`src/rtl/axi_pkg.sv`:
```
// Shared AXI4 encodings, master FSM state type and helpers used by the
// command-driven burst master.
package axi_pkg;

    localparam logic [1:0] BURST_FIXED = 2'b00;
    localparam logic [1:0] BURST_INCR  = 2'b01;
    localparam logic [1:0] BURST_WRAP  = 2'b10;

    localparam logic [1:0] RESP_OKAY   = 2'b00;
    localparam logic [1:0] RESP_EXOKAY = 2'b01;
    localparam logic [1:0] RESP_SLVERR = 2'b10;
    localparam logic [1:0] RESP_DECERR = 2'b11;

    localparam logic [31:0] BOUNDARY_4K = 32'd4096;

    typedef enum logic [2:0] {
        ST_IDLE  = 3'd0,
        ST_WADDR = 3'd1,
        ST_WDATA = 3'd2,
        ST_WRESP = 3'd3,
        ST_RADDR = 3'd4,
        ST_RDATA = 3'd5,
        ST_DONE  = 3'd6
    } mst_state_e;

    // Worst-of-two response; the encodings are ordered by severity.
    function automatic logic [1:0] resp_max(input logic [1:0] a, input logic [1:0] b);
        return (a > b) ? a : b;
    endfunction

endpackage

```
`src/rtl/axi_burst_master.sv`:
```
// Command-driven AXI4 master: one INCR burst (write or read) per command,
// one transaction in flight, with 4KB-crossing rejection and response collection.
module axi_burst_master
    import axi_pkg::*;
#(
    parameter int unsigned addr_wid_axi = 32,
    parameter int unsigned data_wid     = 32,
    parameter int unsigned asize        = $clog2(data_wid / 8),
    parameter int unsigned stroblen     = data_wid / 8,
    parameter logic [1:0]  arid_val     = 2'b00
) (
    input  logic                    aclk,
    input  logic                    aresetn,
    input  logic                    cmd_valid,
    output logic                    cmd_ready,
    input  logic                    cmd_write,
    input  logic [addr_wid_axi-1:0] cmd_addr,
    input  logic [7:0]              cmd_len,
    input  logic [data_wid-1:0]     wr_data,
    input  logic [stroblen-1:0]     wr_strb,
    input  logic                    wr_valid,
    output logic                    wr_ready,
    output logic [data_wid-1:0]     rd_data,
    output logic [1:0]              rd_resp,
    output logic                    rd_last,
    output logic                    rd_valid,
    input  logic                    rd_ready,
    output logic                    done,
    output logic [1:0]              done_resp,
    output logic [addr_wid_axi-1:0] awaddr,
    output logic [7:0]              awlen,
    output logic [asize-1:0]        awsize,
    output logic [1:0]              awburst,
    output logic                    awvalid,
    input  logic                    awready,
    output logic [data_wid-1:0]     wdata,
    output logic [stroblen-1:0]     wstrb,
    output logic                    wlast,
    output logic                    wvalid,
    input  logic                    wready,
    input  logic [1:0]              bresp,
    input  logic                    bvalid,
    output logic                    bready,
    output logic [1:0]              arid,
    output logic [addr_wid_axi-1:0] araddr,
    output logic [7:0]              arlen,
    output logic [asize-1:0]        arsize,
    output logic [1:0]              arburst,
    output logic                    arvalid,
    input  logic                    arready,
    input  logic [data_wid-1:0]     rdata,
    input  logic [1:0]              rresp,
    input  logic                    rlast,
    input  logic                    rvalid,
    output logic                    rready
);

    localparam logic [addr_wid_axi-1:0] ADDR_MASK = ~addr_wid_axi'((1 << asize) - 1);

    mst_state_e              state_r, state_s;
    logic [addr_wid_axi-1:0] addr_r;
    logic [7:0]              len_r;
    logic [8:0]              cnt_r;
    logic [1:0]              resp_r;
    logic                    rerr_r;

    logic [addr_wid_axi-1:0] aligned_s;
    logic [31:0]             span_s;
    logic                    cross_s;
    logic                    last_beat_s;
    logic                    w_hs_s;
    logic                    r_hs_s;

    assign aligned_s   = cmd_addr & ADDR_MASK;
    // Byte offset within the 4KB page plus burst bytes; beyond 4096 the burst would cross.
    assign span_s      = {20'd0, aligned_s[11:0]} + ((32'(cmd_len) + 32'd1) * stroblen);
    assign cross_s     = (span_s > BOUNDARY_4K);
    assign last_beat_s = (cnt_r == {1'b0, len_r});
    assign w_hs_s      = (state_r == ST_WDATA) && wr_valid && wready;
    assign r_hs_s      = (state_r == ST_RDATA) && rvalid && rd_ready;

    assign cmd_ready = (state_r == ST_IDLE);
    assign awaddr    = addr_r;
    assign awlen     = len_r;
    assign awsize    = asize'(asize);
    assign awburst   = BURST_INCR;
    assign awvalid   = (state_r == ST_WADDR);
    assign wdata     = wr_data;
    assign wstrb     = wr_strb;
    assign wvalid    = (state_r == ST_WDATA) && wr_valid;
    assign wr_ready  = (state_r == ST_WDATA) && wready;
    assign wlast     = (state_r == ST_WDATA) && last_beat_s;
    assign bready    = (state_r == ST_WRESP);
    assign arid      = arid_val;
    assign araddr    = addr_r;
    assign arlen     = len_r;
    assign arsize    = asize'(asize);
    assign arburst   = BURST_INCR;
    assign arvalid   = (state_r == ST_RADDR);
    assign rready    = (state_r == ST_RDATA) && rd_ready;
    assign rd_data   = rdata;
    assign rd_resp   = rresp;
    assign rd_last   = rlast;
    assign rd_valid  = (state_r == ST_RDATA) && rvalid;
    assign done      = (state_r == ST_DONE);
    assign done_resp = resp_r;

    // State register.
    always_ff @(posedge aclk or negedge aresetn) begin
        if (!aresetn) begin
            state_r <= ST_IDLE;
        end else begin
            state_r <= state_s;
        end
    end

    // Next-state logic; a 4KB-crossing command skips all AXI traffic.
    always_comb begin
        state_s = state_r;
        case (state_r)
            ST_IDLE: begin
                if (cmd_valid) begin
                    if (cross_s) begin
                        state_s = ST_DONE;
                    end else if (cmd_write) begin
                        state_s = ST_WADDR;
                    end else begin
                        state_s = ST_RADDR;
                    end
                end else begin
                    state_s = ST_IDLE;
                end
            end
            ST_WADDR: state_s = awready ? ST_WDATA : ST_WADDR;
            ST_WDATA: state_s = (w_hs_s && last_beat_s) ? ST_WRESP : ST_WDATA;
            ST_WRESP: state_s = bvalid ? ST_DONE : ST_WRESP;
            ST_RADDR: state_s = arready ? ST_RDATA : ST_RADDR;
            ST_RDATA: state_s = (r_hs_s && rlast) ? ST_DONE : ST_RDATA;
            ST_DONE:  state_s = ST_IDLE;
            default:  state_s = ST_IDLE;
        endcase
    end

    // Command capture, shared beat counter and response accumulation.
    always_ff @(posedge aclk or negedge aresetn) begin
        if (!aresetn) begin
            addr_r <= '0;
            len_r  <= 8'd0;
            cnt_r  <= 9'd0;
            resp_r <= RESP_OKAY;
            rerr_r <= 1'b0;
        end else begin
            case (state_r)
                ST_IDLE: begin
                    if (cmd_valid) begin
                        addr_r <= aligned_s;
                        len_r  <= cmd_len;
                        cnt_r  <= 9'd0;
                        rerr_r <= 1'b0;
                        resp_r <= cross_s ? RESP_SLVERR : RESP_OKAY;
                    end
                end
                ST_WDATA: begin
                    if (w_hs_s) begin
                        cnt_r <= cnt_r + 9'd1;
                    end
                end
                ST_WRESP: begin
                    if (bvalid) begin
                        resp_r <= bresp;
                    end
                end
                ST_RDATA: begin
                    if (r_hs_s) begin
                        cnt_r <= cnt_r + 9'd1;
                        // rlast must land exactly on beat len; any other count is a protocol error.
                        if (rlast) begin
                            resp_r <= (rerr_r || !last_beat_s) ? RESP_SLVERR : resp_max(resp_r, rresp);
                        end else begin
                            resp_r <= resp_max(resp_r, rresp);
                            if (last_beat_s) begin
                                rerr_r <= 1'b1;
                            end
                        end
                    end
                end
                default: begin
                end
            endcase
        end
    end

endmodule

```
`config.mk`:
```
export PLATFORM = asap7
export DESIGN_NAME = axi_burst_master
export DESIGN_NICKNAME = d
export VERILOG_FILES = /design/src/rtl/axi_pkg.sv /design/src/rtl/axi_burst_master.sv
export SDC_FILE = /design/constraint.sdc
export NUM_CORES = 1
export LEC_CHECK = 0
export ABC_AREA = 1
export BUFFER_PORTS_ARGS = -buffer_cell BUFx4_ASAP7_75t_R
export CAP_MARGIN = 15
export CORE_UTILIZATION = 30
export CORNER = TC
export DETAILED_ROUTE_END_ITERATION = 12
export GPL_ROUTABILITY_DRIVEN = 0
export PLACE_DENSITY_LB_ADDON = 0.3
export SLEW_MARGIN = 20
export SYNTH_ARGS = -nofsm -noshare
export SYNTH_HDL_FRONTEND = slang
export SYNTH_SLANG_ARGS = --single-unit
```
`constraint.sdc`:
```
# times in ps, capacitances in fF
create_clock -name aclk -period 315 [get_ports aclk]
set_clock_uncertainty 10 [all_clocks]
set_input_delay 31.5 -clock aclk [delete_from_list [all_inputs] [get_ports aclk]]
set_output_delay 31.5 -clock aclk [all_outputs]
set_load 3 [all_outputs]
```
==> impl_metrics.ini <==
[critical_path]
r2r_setup_slack_ps = 8
crit_path_start_kind = flip-flop
endpoint_kind = primary output
ff2ff_path_depth = 8
cp_data_required_time_ps = 274
r2r-end = cnt_r[0]
cp.arrival_ps = 270
reg2reg_from = state_r[1]
crit_fanout = 2
path_class = reg2out

[clocking]
root_buffer = BUFx4
cts_sinks = 53
numCtsBuffers = 5
clk_latency_ps = 60
cts_tree = built
max-clock-path-buffers = 2
clk_pin_slew_ps = 29
htree_levels = 2

[die]
dieWidth_microns = 16.44
dieArea_sq_um = 270.3
start_util_pct = 30.44
die_h_microns = 16.44
fp-row-count = 53
core-area_sq_um = 205.5
io_pins = 297

[power]
p_int_w = 0.0007996
switching_share_pct = 42.76
power_density_nw_per_um2 = 17100
ir_drop_uv = 4063
total_leakage_power_nw = 64.40
seq_power_share_pct = 23.7
power_frac_comb_pct = 69.0
p_sw_w = 0.0005975
clkPwrFrac_pct = 7.3

[global_route]
grt_pass1_wl_microns = 2319
gr-total-overflow = 0
grt_max_degree = 47
grtUsageTotal_pct = 6.675
grt_pass1_vias = 4771

[synthesis]
synth_top_flop_cell = DFFASRHQNx1
yosys.area_share.adder_pct = 0.6292
synth_top_area_share_pct = 32.11
synth_area_leaders = DFFASRHQNx1, BUFx2, AO21x1, AND3x1, INVx1
syn_area_sq_um = 62.56
synth_compound_area_share_pct = 17.87
synth.distinct_cells = 32
synth_common_cells = BUFx2, INVx1, AO21x1, DFFASRHQNx1, AND3x1
synth_top_area_cell = DFFASRHQNx1
yosys.area_share.simple_pct = 20.51
synth_comb_area_leader = buffers and inverters
synth.most_common_cell = BUFx2
syn_inst = 555
ys.warnings.count = 1
yosys_register_bits = 53
ys_seq_area_share_pct = 32.11
yosys.area_share.xor_xnor_pct = 5.686
syn_area_per_cell_sq_um = 0.1127
async_flop_share_pct = 100.0

[placement]
dp_slack_ps = -48.99
dpl.hpwl_microns = 1211
portBuffers = 144

[timing]
rsz0062_at_grt = true
setup_ws_ps = 3.645
worst_pin_slew_ps = 131.7
layout_min_cycle_time_ps = 311.4
fin_crit_sh_pct = 98.84
tns_ps = 0
setup_viol = 0
relSlewSlack_pct = 58.83
finalMaxSlewViolations = 0
hold_viol = 0
max_freq_mhz = 3212

[detailed_routing]
final_antenna_net_count = 0
m2Wirelength_microns = 521
viasPerCell = 5.956
dr_wl_m4_microns = 141
routed_wl_microns = 1515
wl_m3_microns = 715
drt_iter0_drc = 81
drc_errors = 0
wl_per_cell_microns = 1.821
vias = 4955
drtPass1Iterations = 2

[final_layout]
nNetsFinal = 849
fillers = 1047
drive_gt1_share_pct = 41.32
antennaDiodeCount = 0
fin_util_pct = 39.76
area_growth_pct = 30.62

[hold_path]
min_to = arlen[6]
worst_hold_path_type = in2reg
worstHoldStart = cmd_len[6]
worstHoldPathCells = 3

[job]
drv_cap = 0

[outcome]
status = completed
-- state kept, by name, indices dropped and copies added (netlist names) --
signal	count
arlen	8
cnt_r	9
araddr	30
state_r	3
rerr_r	1
done_resp	2
-- cell type report --
type,instances,area [sq um],area share (%)
clock buffers,7,0.6561,0.8029
clock inverters,1,0.08748,0.1070
well taps,106,3.091,3.782
multi-input cells,269,28.11,34.40
repair buffers,237,22.60,27.65
tie cells,67,2.931,3.586
flip-flops and latches,53,20.09,24.59
inverters,92,4.155,5.085
-- stage by stage --
step	power [W]	cell area [sq um]	cells	hold WS, ps
final	0.001397	81.72	832	2.779
after global routing	0.001451	81.72	832	0.4950
after CTS	0.001401	81.31	828	0.9619
after detailed placement	0.001268	76.81	773	48.23
after global placement	0.001262	76.81	773	48.11
after floorplan	0.0009989	65.68	620	0.3373
-- logic make-up after synthesis --
logic type | after synthesis
AO/OA/AOI/OAI | 108
other | 2
buffers and inverters | 231
AND/OR/NAND/NOR | 136
XOR/XNOR | 22
flip-flops | 53
adder cells (fa/ha/maj) | 3
-- power groups by stage --
| stage | clock, W | sequential [W] | combinational [W] |
|---|---|---|---|
| after CTS | 0.000105 | 0.000332 | 0.000964 |
| after global placement | 0 | 0.000340 | 0.000922 |
| after global routing | 0.000111 | 0.000335 | 0.00101 |
| final | 0.000102 | 0.000331 | 0.000964 |
| after detailed placement | 0 | 0.000340 | 0.000928 |
| after floorplan | 0 | 0.000336 | 0.000663 |
-- cells in the final DEF (no fill, tap or decap), drive strengths merged --
master     instances
AO221              2
AND2              13
OR4                1
AO21              57
NOR3               5
MAJ                3
XNOR2              5
DFFASRHQN         53
INV               93
NAND3              4
NOR2              30
TIELO             10
AOI211             2
AO32               4
AND3              50
NAND2             30
OA21               4
AO22               3
AOI21             18
OR2                1
OAI21             17
TIEHI             57
XOR2              17
AOI221             1
BUF              244
OR3                2
-- timing repair --
action                     4_1_cts  5_1_grt
setup buffers                   12        3
pin swaps                        3        1
hold buffers                    35        1
gates resized for setup          9        5
hold endpoints to repair        86        1
setup endpoints to repair       10       10
-- worst max path at each step --
stage               slack, ps            to  startpoint
finish                      4         wlast    arlen[4]
CTS                       0.9         wlast    arlen[4]
detailed placement        -49  done_resp[1]  cmd_len[3]
global route               -6         wlast    arlen[4]
global placement          -40    state_r[0]  cmd_len[3]
floorplan                 -24  done_resp[1]  cmd_len[1]
-- metal layers --
metal / GRT usage, % / part of all wire (%) / vias up
M2: 13.63 / 34 / 2518
M6: 0.4728 / 0.40 / 0
M1: - / - / 1895
M3: 13.31 / 47 / 310
M5: 3.280 / 8.6 / 34
M4: 2.281 / 9.3 / 198
M7: 0 / 0 / -
-- worst max-delay path, cell delays in order, from the launching register on --
cell,delay [ps]
DFFASRHQNx1,69
BUFx3,25
AO21x1,20
OR4x1,36
NOR3x1,18
AND2x2,24
BUFx6f,18
Note: power is estimated with default switching activity, not from simulation.
